### config.mk
export PLATFORM = ihp-sg13g2
export DESIGN_NAME = seq_detector_prog
export DESIGN_NICKNAME = d
export VERILOG_FILES = /design/src/rtl/seq_det_pkg.sv /design/src/rtl/seq_det_cmp.sv /design/src/rtl/seq_detector_prog.sv
export SDC_FILE = /design/constraint.sdc
export NUM_CORES = 1
export LEC_CHECK = 0
export BUFFER_PORTS_ARGS = -buffer_cell sg13g2_buf_2
export CAP_MARGIN = 25
export CORE_ASPECT_RATIO = 1.75
export CORE_MARGIN = 17
export CORE_UTILIZATION = 55
export CTS_CLUSTER_DIAMETER = 30
export CTS_CLUSTER_SIZE = 5
export DETAILED_ROUTE_END_ITERATION = 12
export PLACE_DENSITY = 0.78
export SYNTH_ARGS = -nofsm -noshare
export SYNTH_HDL_FRONTEND = slang
export SYNTH_SLANG_ARGS = --single-unit
### constraint.sdc
create_clock -name i_clk -period 2.3 [get_ports i_clk]
set_input_delay 0.46 -clock i_clk [delete_from_list [all_inputs] [get_ports i_clk]]
set_output_delay 0.46 -clock i_clk [all_outputs]
set_load 0.02 [all_outputs]
### src/rtl/seq_det_pkg.sv
// Shared types and constants for the programmable serial pattern detector.
package seq_det_pkg;

  localparam int MAX_LEN_DEF = 16;

  localparam logic MODE_NONOVL = 1'b0;
  localparam logic MODE_OVL    = 1'b1;

  typedef enum logic [1:0] {
    S_IDLE = 2'd0,
    S_FILL = 2'd1,
    S_RUN  = 2'd2
  } state_t;

endpackage

### src/rtl/seq_det_cmp.sv
// Masked pattern comparator: only the low len bits of history/pattern take part.
module seq_det_cmp #(
  parameter int MAX_LEN = 16,
  parameter int LEN_W   = $clog2(MAX_LEN+1)
) (
  input  logic [MAX_LEN-1:0] history,
  input  logic [MAX_LEN-1:0] pattern,
  input  logic [LEN_W-1:0]   len,
  output logic               match
);

  logic [MAX_LEN-1:0] mask;

  // Thermometer mask: bit i is live when i < len.
  always_comb begin
    mask = '0;
    for (int i = 0; i < MAX_LEN; i++)
      mask[i] = (i < int'(len));
  end

  assign match = (((history ^ pattern) & mask) == '0);

endmodule

### src/rtl/seq_detector_prog.sv
// Runtime-programmable serial pattern detector with overlap select and
// saturating match counter.
module seq_detector_prog
  import seq_det_pkg::*;
#(
  parameter int MAX_LEN = MAX_LEN_DEF,
  parameter int CNT_W   = 16,
  parameter int LEN_W   = $clog2(MAX_LEN+1)
) (
  input  logic               i_clk,
  input  logic               i_resetn,
  input  logic               i_cfg_load,
  input  logic [MAX_LEN-1:0] i_cfg_pattern,
  input  logic [LEN_W-1:0]   i_cfg_len,
  input  logic               i_cfg_overlap,
  input  logic               i_enable,
  input  logic               i_valid,
  input  logic               i_data,
  input  logic               i_cnt_clr,
  output logic               o_pattern_found,
  output logic [CNT_W-1:0]   o_match_cnt,
  output logic               o_cfg_err,
  output logic               o_armed
);

  state_t             state_q, state_d;
  logic [MAX_LEN-1:0] hist_q, hist_d, hist_sh;
  logic [MAX_LEN-1:0] pat_q, pat_d;
  logic [LEN_W-1:0]   len_q, len_d, fill_q, fill_d;
  logic               ovl_q, ovl_d;
  logic               found_d, err_d, cfg_ok, cmp_match;

  assign hist_sh = {hist_q[MAX_LEN-2:0], i_data};
  assign cfg_ok  = (i_cfg_len != '0) && (i_cfg_len <= LEN_W'(MAX_LEN));

  // Compare against the post-shift history so the bit arriving now counts.
  seq_det_cmp #(.MAX_LEN(MAX_LEN), .LEN_W(LEN_W)) u_cmp (
    .history (hist_sh),
    .pattern (pat_q),
    .len     (len_q),
    .match   (cmp_match)
  );

  // Next-state: config load first, then enable, then the fill/run datapath.
  always_comb begin
    state_d = state_q;
    hist_d  = hist_q;
    fill_d  = fill_q;
    pat_d   = pat_q;
    len_d   = len_q;
    ovl_d   = ovl_q;
    found_d = 1'b0;
    err_d   = 1'b0;
    if (i_cfg_load) begin
      // Load cycle never consumes the data bit.
      if (cfg_ok) begin
        pat_d   = i_cfg_pattern;
        len_d   = i_cfg_len;
        ovl_d   = i_cfg_overlap;
        hist_d  = '0;
        fill_d  = '0;
        state_d = i_enable ? S_FILL : S_IDLE;
      end else begin
        err_d = 1'b1;
        if (!i_enable) begin
          state_d = S_IDLE;
          hist_d  = '0;
          fill_d  = '0;
        end
      end
    end else if (!i_enable) begin
      state_d = S_IDLE;
      hist_d  = '0;
      fill_d  = '0;
    end else begin
      unique case (state_q)
        S_IDLE: state_d = S_FILL;
        S_FILL: if (i_valid) begin
          hist_d = hist_sh;
          fill_d = fill_q + 1'b1;
          // The len-th bit is already eligible to match.
          if (fill_d == len_q) begin
            found_d = cmp_match;
            if (cmp_match && ovl_q == MODE_NONOVL) fill_d = '0;
            else                                   state_d = S_RUN;
          end
        end
        S_RUN: if (i_valid) begin
          hist_d  = hist_sh;
          found_d = cmp_match;
          if (cmp_match && ovl_q == MODE_NONOVL) begin
            fill_d  = '0;
            state_d = S_FILL;
          end
        end
        default: state_d = S_IDLE;
      endcase
    end
  end

  // State, config and output registers; clear beats increment, count saturates.
  always_ff @(posedge i_clk) begin
    if (!i_resetn) begin
      state_q         <= S_IDLE;
      hist_q          <= '0;
      fill_q          <= '0;
      pat_q           <= '0;
      len_q           <= LEN_W'(1);
      ovl_q           <= MODE_OVL;
      o_pattern_found <= 1'b0;
      o_cfg_err       <= 1'b0;
      o_match_cnt     <= '0;
    end else begin
      state_q         <= state_d;
      hist_q          <= hist_d;
      fill_q          <= fill_d;
      pat_q           <= pat_d;
      len_q           <= len_d;
      ovl_q           <= ovl_d;
      o_pattern_found <= found_d;
      o_cfg_err       <= err_d;
      if (i_cnt_clr)                         o_match_cnt <= '0;
      else if (found_d && o_match_cnt != '1) o_match_cnt <= o_match_cnt + 1'b1;
    end
  end

  assign o_armed = (state_q == S_RUN);

endmodule

* Word level (Yosys, flattened, before mapping)
Cells that the tools add are included.
** Storage, ports and cells
- Input bits :: 29
- Output and inout port bits :: 19
- Bits in registers :: 62
** Operators by class
- Mux-type cells :: 34
- Order comparisons :: 17
- Equality and inequality tests :: 13
- Bitwise gates (word level) :: 4
- Reduce and logical (&&, ||, !) cells :: 13
- Add/sub/neg operators :: 2
** Operators with widths (number)
- $mux W15 :: 6
- $mux W5 :: 9
- $lt A4 B5 Y1 const A :: 8
- $lt A3 B5 Y1 const A :: 4
- $mux W2 :: 9
- $add A16 B1 Y16 const B :: 1
- $and A16 B16 Y16 :: 1
- $logic_not A16 Y1 :: 1
- $ne A16 B16 Y1 const B :: 1
- $ne A4 B4 Y1 const B :: 4
- $xor A16 B16 Y16 :: 1
- $lt A1 B5 Y1 const A :: 2
- $lt A2 B5 Y1 const A :: 2
- $pmux W5 S2 :: 1
- $mux W1 :: 7
- $ne A3 B2 Y1 const B :: 2
- $pmux W2 S3 :: 1
- $reduce_and A6 Y1 :: 1
- $add A5 B1 Y5 const B :: 1
- $eq A5 B5 Y1 :: 1
- $le A5 B5 Y1 const B :: 1
- $reduce_and A5 Y1 :: 1
- $reduce_bool A5 Y1 :: 1
- $ne A4 B2 Y1 const B :: 1
- other kinds (11) :: 16

* Depth between registers and ports, before layout
Gate-level depths: netlist of the first run.
- Word-level depth :: 10
- Gate-level depth with buffers :: 11
- Mapped depth without buffers :: 8

* Modules after synthesis
Synthesis of the first run repeated with hierarchy kept, for this count alone.
** Second synthesis, totals
- Cell total of the unflattened synthesis :: 392
- Area, all modules :: 6370.2 um^2
** Modules (own cells, without submodules)
- seq_detector_prog :: sequential area each 3037.3 um^2, area each 5816.9 um^2, instances 1, cells an instance 344
- seq_det_cmp :: sequential area each 0.0 um^2, area each 553.4 um^2, instances 1, cells an instance 48

* Worst setup path before layout of the first run
No wires, ideal clock.
- Path kind :: input -> register
- Start :: input port i_data
- End :: register o_match_cnt[10]
- Setup time :: 0.122 ns
- Path slack :: 0.647 ns
- Stages :: 9
- Arrival time :: 1.531 ns
- Path buffers :: 1
- Cells stage by stage :: xor2_1 a221oi_1 nand3_1 a21o_1 a221oi_1 nand2_2 buf_4 nor3_2 mux2_1
** Between the ends
- Longest elaborated chain between the ends :: 9
- Elaborated cells on any way between the ends :: 10
** Ends and longest elaborated chain
- from (decl) :: line seq_detector_prog.sv:18 : input logic i_data,
- $xor A16 B16 Y16 (*) :: line seq_det_cmp.sv:21 : assign match = (((history ^ pattern) & mask) == '0);
- $and A16 B16 Y16 (*) :: line seq_det_cmp.sv:21
- $logic_not A16 Y1 (*) :: line seq_det_cmp.sv:21
- $mux W1 :: line seq_detector_prog.sv:82 : if (fill_d == len_q) begin
- $mux W1 :: line seq_detector_prog.sv:78 : S_FILL: if (i_valid) begin
- $pmux W1 S2 (*) :: line seq_detector_prog.sv:76 : unique case (state_q)
- $mux W1 (*) :: line seq_detector_prog.sv:71 : end else if (!i_enable) begin
- $mux W1 (*) :: line seq_detector_prog.sv:54 : if (i_cfg_load) begin
- $logic_and A1 B1 Y1 (*) :: line seq_detector_prog.sv:123 : else if (found_d && o_match_cnt != '1) o_match_cnt <= o_match_cnt + 1'b1;
- to (signal assigned) :: line seq_detector_prog.sv:123
- to (decl) :: line seq_detector_prog.sv:21 : output logic [CNT_W-1:0] o_match_cnt,
Every way passes the cells marked *; elsewhere a longest branch is shown, timed or not.
A chain may end at the register's enable or synchronous reset.

* Worst setup path in the final report of the first run
- Start :: register o_match_cnt[1]
- End :: register o_match_cnt[1]
** Between the ends
- Longest elaborated chain between the ends :: 2
- Elaborated cells on any way between the ends :: 3
** Ends and longest elaborated chain
- branches (longest 2 deep; another with $add A16 B1 Y16)
Several ways; the timed one is not identified.

==> flow_summary_export.csv, run 1 <==
group,metric,value,unit
synth,synth_top_cell_by_area,"dfrbpq_1",
sta,timing.fmax,504,MHz
floorplanning,std_cell_rows,37,
grt,overflow,0,
clock_network,cts_setup_buffers,0,
sta,finalClockSkew,12.9,ps
clock_network,cts_buffers,17,
placed_design,dp_hpwl,9530,µm
sta,setup_viol,0,
sta,fin_crit_sh,86.2,%
floorplanning,die_w,116,µm
hold_path,hold_path.startpoint,"hist_q[14]",
clock_network,cts_resized,0,
worst_setup_path,crit_fanout,8,
synth,synthFlopType,"dfrbpq_1",
clock_network,numClockSinks,62,
worst_setup_path,cp.arrival,2150,ps
routing,drtPass1Iterations,4,
clock_network,cts_tree,"built",
floorplanning,io_pins,48,
grt,grt_max_degree,17,
grt,grtUsageTotal,8.95,%
floorplanning,tap_cells,0,
run_status,violations,"fanout limit",
synth,synth_common_cells,"dfrbpq_1, a21oi_1, and2_1",
sta,min_period,1980,ps
routing,ant_nets,0,
routing,routed_wl,12400,µm
worst_setup_path,cp-startpoint,"o_match_cnt[1]",
sta,tns,0,ps
run,maxCapViolations,0,
sta,slew_headroom,88.0,%
worst_setup_path,crit_required,2460,ps
grt,grt_pass1_vias,3046,
routing,routedWlPerCell,23.5,µm
power_and_ir_drop,power.density,386,nW/µm²
clock_network,cts_buffer_depth,2,
synth,yosysMostFrequentCell,"dfrbpq_1",
power_and_ir_drop,p_leak,258,nW
clock_network,cts_root_buf,"buf_8",
finish,fin_nets,554,
sta,report.final.slew_viol_count,0,
clock_network,cts.reportedPaths.clkPinSlew,30,ps
worst_setup_path,critPathKind,"flip-flop to flip-flop",
sta,rsz0062_at_grt,"no",
sta,worst_pin_slew,301,ps
synth,seq_area_frac_synth,47.4,%
grt,antenna_found_initial,0,
sta,drv_fanout,1,
sta,hold_viol,0,
synth,ys_ff_latch,62,
run_status,outcome,"finished, violations left",
floorplanning,die_h,177,µm
synth,ys_types,36,
power_and_ir_drop,vdd_drop_max,5.07,mV
floorplanning,core,11300,µm²
sta,whs,313,ps
placed_design,place_congestion,0.509,
finish,drive_gt1_share,13.7,%
synth,yosysTopAreaCellShare,47.4,%
hold_path,min-delay-path-class,"flip-flop to flip-flop",
floorplanning,initial_core_util,56.5,%
worst_setup_path,r2r_start,"o_match_cnt[1]",
clock_network,h-tree-depth,4,
clock_network,ctsHoldBuffers,0,
routing,drc,0,
routing,drt_iter0_markers,154,
worst_setup_path,worstSetupStartpointType,"flip-flop",
finish,insertedDiodeCount,0,
clock_network,clkLatencyLatePin,300,ps
grt,grt_pass1_wl,19900,µm
synth,synth_area_per_cell,16.4,µm²
synth,synthCells,390,
routing,vias,3109,
finish,area_delta_synth_final,25.6,%
floorplanning,fp.dieArea,20400,µm²
placed_design,io_buffers,47,
worst_setup_path,end_kind,"flip-flop",
synth,yosysWarnings,1,
synth,synthTopCellsByArea,"dfrbpq_1, mux2_1, a21oi_1, and2_1, o21ai_1",
routing,viasPerCell,5.92,
synth,syn-cell-area,6410,µm²
==> state kept, by name, indices dropped and copies added, names as in the netlist <==
| name | count |
|---|---|
| o_match_cnt | 16 |
| pat_q | 16 |
| hist_q | 15 |
| fill_q | 5 |
| len_q | 5 |
| state_q | 2 |
| o_cfg_err | 1 |
| o_pattern_found | 1 |
| ovl_q | 1 |
==> routing by layer <==
layer / share of wire, % / global-route usage, % / wire [µm] / vias up
Metal5: 0 / 0 / 0 / -
Metal4: 4.2 / 0 / 523 / 0
Metal3: 34 / 10.5 / 4160 / 78
Metal2: 62 / 27.9 / 7680 / 1404
Metal1: - / - / - / 1627
==> critical path, stage by stage, from the launching register on <==
cell	delay, ps
dfrbpq_1	230
and4_1	230
and3_1	180
nand2_1	100
nor4_1	290
a21oi_1	260
nand2_2	120
buf_1	190
buf_1	120
nor2_1	40
o21ai_1	90
==> cells in the final DEF (no fill, tap or decap), types with 7 or more instances in the layout <==
| cell type | Yosys | routed |
|---|---|---|
| a21oi_1 | 36 | 36 |
| and2_1 | 32 | 32 |
| buf_1 | 13 | 26 |
| buf_16 | 0 | 16 |
| buf_2 | 3 | 49 |
| dfrbpq_1 | 62 | 62 |
| inv_1 | 13 | 15 |
| mux2_1 | 22 | 22 |
| nand2_1 | 19 | 19 |
| nand2b_1 | 25 | 25 |
| nand3_1 | 27 | 27 |
| nand4_1 | 13 | 13 |
| nor2_1 | 16 | 16 |
| nor2b_1 | 7 | 7 |
| o21ai_1 | 29 | 29 |
| or4_1 | 8 | 8 |
| tiehi | 1 | 62 |
| xnor2_1 | 8 | 8 |
| xor2_1 | 12 | 12 |
==> cell type report <==
cell class | count | area, µm²
clock buffers | 17 | 749
clock inverters | 2 | 10.9
tie cells | 62 | 450
repair buffers | 75 | 633
flip-flops and latches | 62 | 3040
inverters | 13 | 70.8
multi-input cells | 294 | 3100
fillers | 520 | 3290
==> power by group <==
group | internal [mW] | switching (mW)
Combinational | 0.0833 | 0.0973
Clock | 1.04 | 0.390
Sequential | 1.48 | 0.0139
==> per-stage QoR <==
step	util [%]	instance area (µm²)	setup slack (ps)	cells	power [mW]
3_5_place_dp	64.3	7290	341	506	1.69
4_1_cts	71.0	8050	339	525	3.12
6_report	71.0	8050	317	525	3.11
5_1_grt	71.0	8050	139	525	3.19
3_3_place_gp	64.3	7290	416	506	1.68
2_1_floorplan	-	6850	647	451	1.63
==> kinds of logic after synthesis <==
group | Yosys count | synth area share (%)
xor+xnor | 20 | 4.53
buf+inv | 33 | 4.19
simple gates | 175 | 25.8
other cells | 1 | 0.113
mux | 23 | 6.54
compound gates | 76 | 11.4
flops | 62 | 47.4
==> path summary, 6_finish.rpt <==
kind	to	slack, ps	cells past startpoint
worst min register to register	hist_q[14]	310	2
worst max register to register	o_match_cnt[1]	320	10
worst min-delay path	hist_q[14]	310	2
worst max-delay path	o_match_cnt[1]	320	10
Note: power is estimated with default switching activity, not from simulation.
==> run 2: changes to the inputs <==
Settings changed: ABC_AREA set to 1, CORE_MARGIN 17 to 22.
==> run 2 against run 1 <==
Against the previous run: total power is 3.9% higher; final cell count grew 7.0%; critical endpoint is now o_match_cnt[0]; largest cell class is now flip-flops and latches; the flow still finishes with violations (fanout limit); wire length shrank 3.0%; final area is 1.7% lower; setup slack better by 71 ps.
==> flow_summary_export.csv, run 2 <==
group,metric,value,unit
run_status,outcome,"finished, violations left",
run_status,violations,"fanout limit",
finish,area_delta_synth_final,26.1,%
synth,yosysMostFrequentCell,"dfrbpq_1",
sta,fin_crit_sh,83.1,%
worst_setup_path,r2r_slack,390,ps
clock_network,numClockSinks,62,
finish,fin_nets,591,
routing,routed_wl,12000,µm
finish,drive_gt1_share,15.3,%
hold_path,min-delay-path-class,"flip-flop to flip-flop",
sta,slew_headroom,88.6,%
sta,timing.fmax,523,MHz
worst_setup_path,r2r_start,"o_match_cnt[0]",
sta,worst_pin_slew,286,ps
sta,report.final.slew_viol_count,0,
finish,instances_no_fill,562,
power_and_ir_drop,p_seq_share,48.6,%
floorplanning,die_h,185,µm
clock_network,cts_tree,"built",
synth,synth_common_cells,"dfrbpq_1, a21oi_1, inv_1",
finish,fillers,553,
power_and_ir_drop,finalPower,3.23,mW
synth,synthTopCellsByArea,"dfrbpq_1, a21oi_1, nor2_1, o21ai_1, xnor2_1",
sta,drv_fanout,1,
routing,viasPerCell,5.52,
worst_setup_path,cp.arrival,2070,ps
hold_path,hold_path.startpoint,"pat_q[0]",
run,maxCapViolations,0,
synth,seq_area_frac_synth,48.4,%
finish,reg.largest.list,"o_match_cnt (16), pat_q (16), hist_q (15)",
worst_setup_path,r2r_end,"o_match_cnt[0]",
routing,routedWlPerCell,21.3,µm
grt,grt_max_degree,17,
synth,synth_top_cell_by_area,"dfrbpq_1",
worst_setup_path,ff2ff_path_depth,11,
synth,yosysWarnings,1,
floorplanning,die_w,125,µm
power_and_ir_drop,p_switching,0.561,mW
worst_setup_path,worstSetupStartpointType,"flip-flop",
synth,syn-cell-area,6280,µm²
synth,yosysTopAreaCellShare,48.4,%
placed_design,dp_hpwl,9560,µm
synth,ys_types,28,
grt,antenna_found_initial,0,
worst_setup_path,end_kind,"flip-flop",
power_and_ir_drop,p_int,2.67,mW
clock_network,cts.reportedPaths.clkPinSlew,30,ps
sta,rsz0062_at_grt,"no",
grt,grt_pass1_wl,19200,µm
power_and_ir_drop,p_leak,257,nW
worst_setup_path,crit_required,2460,ps
synth,ys_ff_latch,62,
sta,finalClockSkew,7.31,ps
hold_path,min_to,"pat_q[0]",
floorplanning,io_pins,48,
clock_network,clkLatencyLatePin,290,ps
synth,synthFlopType,"dfrbpq_1",
grt,grt_pass1_vias,3026,
sta,setup_viol,0,
power_and_ir_drop,pwr-share-clk,43.7,%
routing,drt_iter0_markers,196,
floorplanning,fp.dieArea,23100,µm²
routing,drtPass1Iterations,4,
finish,insertedDiodeCount,0,
clock_network,cts_root_buf,"buf_8",
hold_path,whs_path_depth,2,
power_and_ir_drop,vdd_drop_max,4.64,mV
floorplanning,initial_core_util,55.7,%
routing,ant_nets,0,
floorplanning,std_cell_rows,37,
synth,synthCells,427,
sta,min_period,1910,ps
worst_setup_path,crit_fanout,8,
grt,overflow,0,
synth,synth_area_per_cell,14.7,µm²
routing,drc,0,
clock_network,ctsHoldBuffers,0,
clock_network,cts_setup_buffers,0,
power_and_ir_drop,p_sw_share,17.3,%
clock_network,cts_resized,0,
grt,grtUsageTotal,7.66,%
placed_design,place_congestion,0.522,
finish,mostFrequentLayoutCells,"dfrbpq_1, tiehi, a21oi_1",
clock_network,cts_buffers,17,
placed_design,dp.cells,543,
floorplanning,tap_cells,0,
routing,vias,3104,
floorplanning,core,11300,µm²
clock_network,h-tree-depth,4,
clock_network,cts_buffer_depth,2,
placed_design,io_buffers,47,
sta,tns,0,ps
worst_setup_path,critPathKind,"flip-flop to flip-flop",
power_and_ir_drop,power.density,408,nW/µm²
power_and_ir_drop,combPwrFrac,7.8,%
sta,hold_viol,0,
run 2: cell count changes in the layout (fill, tap and decap cells not counted), sizes merged, moves of 23 or more:
cell,before,now
and2,32,1
inv,15,54
mux2,23,0
nand2,20,46
nor2,17,55
nor3,3,31
run 2: power by group through the flow:
stage,sequential [mW],clock [mW],combinational (mW)
final,1.57,1.41,0.251
after global routing,1.57,1.48,0.285
after CTS,1.57,1.43,0.249
after detailed placement,1.58,0,0.246
after global placement,1.58,0,0.239
after floorplan,1.57,0,0.180
run 2: cell families after synthesis:
family | count (synthesis) | share of synthesized area [%]
simple gates | 169 | 22.8
compound gates | 95 | 14.0
buf+inv | 68 | 7.34
flops | 62 | 48.4
xor+xnor | 32 | 7.40
other cells | 1 | 0.116
run 2: how the worst max path moves through the flow:
stage                         from        endpoint  slack, ps  depth (start not counted)
CTS                 o_match_cnt[0]  o_match_cnt[0]        410                         11
finish              o_match_cnt[0]  o_match_cnt[0]        390                         11
floorplan           o_match_cnt[0]  o_match_cnt[9]        680                         12
detailed placement          i_data  o_match_cnt[0]        370                         12
global route        o_match_cnt[0]  o_match_cnt[0]        210                         11
global placement      i_cfg_len[0]       hist_q[9]        420                         10
run 2: stage by stage:
step | area [µm²] | utilization [%] | hold slack [ps] | setup WS, ps
2_1_floorplan | 6720 | - | 275 | 678
3_3_place_gp | 7160 | 63.4 | 288 | 423
3_5_place_dp | 7160 | 63.4 | 294 | 370
4_1_cts | 7920 | 70.2 | 302 | 413
5_1_grt | 7920 | 70.2 | 314 | 208
6_report | 7920 | 70.2 | 294 | 388
run 2: critical path, stage by stage (launching register included):
cell and delay (ps):
dfrbpq_1 240, nand2_2 100, nor3_2 130, nand4_1 210, nor3_2 120, nand4_1 190
nor3_2 120, nand3_1 280, buf_2 200, nand3_1 60, nand2_1 70, nor2_1 80
run 2: layout make-up:
type | count | area [µm²] | area share [%]
tie | 62 | 450 | 5.68
clock inverter | 2 | 10.9 | 0.138
sequential | 62 | 3040 | 38.4
timing repair buffer | 71 | 604 | 7.63
inverter | 52 | 290 | 3.67
clock buffer | 17 | 749 | 9.47
multi-input combinational | 296 | 2770 | 35.0
run 2: per-layer routing:
| metal | vias to the layer above | wire (µm) | GRT usage, % |
|---|---|---|---|
| Metal2 | 1326 | 7000 | 22.9 |
| Metal4 | 0 | 793 | 0.125 |
| Metal1 | 1665 | - | - |
| Metal3 | 113 | 4190 | 9.47 |
| Metal5 | - | 0 | 0 |
==> run 3: changes to the inputs <==
Clock period 2.3 ns to 2.01 ns, I/O delays scaled along.
==> run 3 against run 2 <==
Against the previous run: first-iteration DRC count is 15% lower; the run still ends with fanout limit unresolved; critical path depth up 1; critical path type unchanged; highest routed layer unchanged; setup slack lost 240 ps; utilization up 1.1 points; critical endpoint is now o_match_cnt[13]; sequential share of layout area shrank 0.55 points.
==> flow_summary_export.csv, run 3 (synthesis results as in run 2) <==
group,metric,value,unit
run_status,violations,"fanout limit",
placed_design,dp_hpwl,9630,µm
power_and_ir_drop,power.density,463,nW/µm²
worst_setup_path,worstSetupStartpointType,"flip-flop",
worst_setup_path,r2r_end,"o_match_cnt[13]",
finish,insertedDiodeCount,0,
finish,final_area,8040,µm²
clock_network,numClockSinks,62,
clock_network,ctsHoldBuffers,0,
floorplanning,io_pins,48,
routing,routed_wl,12200,µm
worst_setup_path,crit_fanout,6,
hold_path,whs_path_depth,2,
routing,drc,0,
clock_network,cts_root_buf,"buf_8",
finish,drive_gt1_share,15.8,%
clock_network,cts_tree,"built",
clock_network,h-tree-depth,4,
grt,grt_pass1_vias,3086,
worst_setup_path,cp.arrival,2030,ps
floorplanning,fp.dieArea,23100,µm²
sta,tns,0,ps
sta,min_period,1860,ps
worst_setup_path,critPathKind,"flip-flop to flip-flop",
hold_path,hold_path.startpoint,"o_match_cnt[8]",
worst_setup_path,r2r_start,"o_match_cnt[1]",
floorplanning,initial_core_util,55.7,%
sta,fin_ws,152,ps
sta,setup_viol,0,
sta,report.final.slew_viol_count,0,
run,maxCapViolations,0,
clock_network,clkLatencyLatePin,290,ps
grt,grtUsageTotal,7.78,%
sta,whs,296,ps
floorplanning,die_w,125,µm
sta,worst_pin_slew,271,ps
hold_path,min-delay-path-class,"flip-flop to flip-flop",
sta,fin_crit_sh,92.4,%
sta,drv_fanout,1,
worst_setup_path,crit_required,2180,ps
power_and_ir_drop,vdd_drop_max,6.73,mV
clock_network,cts_buffers,17,
sta,finalClockSkew,8.22,ps
placed_design,place_congestion,0.516,
finish,area_delta_synth_final,28.0,%
routing,viasPerCell,5.54,
routing,drtPass1Iterations,5,
routing,drt_iter0_markers,166,
finish,reg.largest.list,"o_match_cnt (16), pat_q (16), hist_q (15)",
worst_setup_path,end_kind,"flip-flop",
finish,final_common_cell,"tiehi",
grt,antenna_found_initial,0,
floorplanning,core,11300,µm²
placed_design,place_area,7170,µm²
clock_network,cts_buffer_depth,2,
placed_design,io_buffers,47,
run_status,outcome,"finished, violations left",
worst_setup_path,r2r_slack,150,ps
grt,grt_max_degree,17,
floorplanning,die_h,185,µm
hold_path,min_to,"o_match_cnt[8]",
grt,overflow,0,
finish,instances_no_fill,577,
power_and_ir_drop,p_leak,249,nW
placed_design,dp.cells,545,
grt,grt_pass1_wl,19600,µm
clock_network,cts.reportedPaths.clkPinSlew,30,ps
routing,vias,3198,
worst_setup_path,ff2ff_path_depth,12,
power_and_ir_drop,finalPower,3.72,mW
sta,timing.fmax,538,MHz
sta,slew_headroom,89.2,%
floorplanning,std_cell_rows,37,
finish,mostFrequentLayoutCells,"tiehi, dfrbpq_1, a21oi_1",
worst_setup_path,cp-startpoint,"o_match_cnt[1]",
floorplanning,tap_cells,0,
finish,final_core_util,71.3,%
routing,routedWlPerCell,21.2,µm
finish,fin_nets,606,
routing,ant_nets,0,
placed_design,dp_slack,33.3,ps
sta,hold_viol,0,
## run 3: cell type report
class,count,area (µm²)
fillers,558,3240
flip-flops and latches,62,3040
tie cells,62,450
inverters,52,290
clock inverters,2,10.9
repair buffers,86,719
multi-input cells,296,2780
clock buffers,17,749
## run 3: worst max path at each step
| stage | endpoint | slack (ps) |
|---|---|---|
| global route | o_match_cnt[13] | -20 |
| CTS | o_match_cnt[13] | 20 |
| global placement | o_match_cnt[13] | 100 |
| detailed placement | o_match_cnt[13] | 30 |
| floorplan | o_match_cnt[9] | 390 |
| finish | o_match_cnt[13] | 150 |
## run 3: report_power, final
part / switching, mW / internal, mW
registers: 0.0410 / 1.76
logic: 0.178 / 0.112
clock network: 0.438 / 1.19
total: 0.658 / 3.06
## run 3: repair_timing
action	in CTS	in global routing
setup endpoints to repair	5	16
pin swaps	1	9
gates resized for setup	0	4
setup buffers	1	12
## run 3: per-layer routing
layer | global-route usage, % | up-vias | wire [µm]
Metal1 | - | 1690 | -
Metal2 | 22.6 | 1382 | 7070
Metal3 | 10.0 | 126 | 4410
Metal4 | 0.312 | 0 | 774
Metal5 | 0 | - | 0
## run 3: worst max-delay path: stages, from the launching register on
cell	delay (ps)
dfrbpq_1	230
nand2_2	100
nor3_2	160
nand4_1	140
buf_2	110
nor3_2	150
nand4_1	210
nor3_2	140
nand3_1	130
buf_2	140
buf_1	110
nand3_1	50
a21oi_1	60
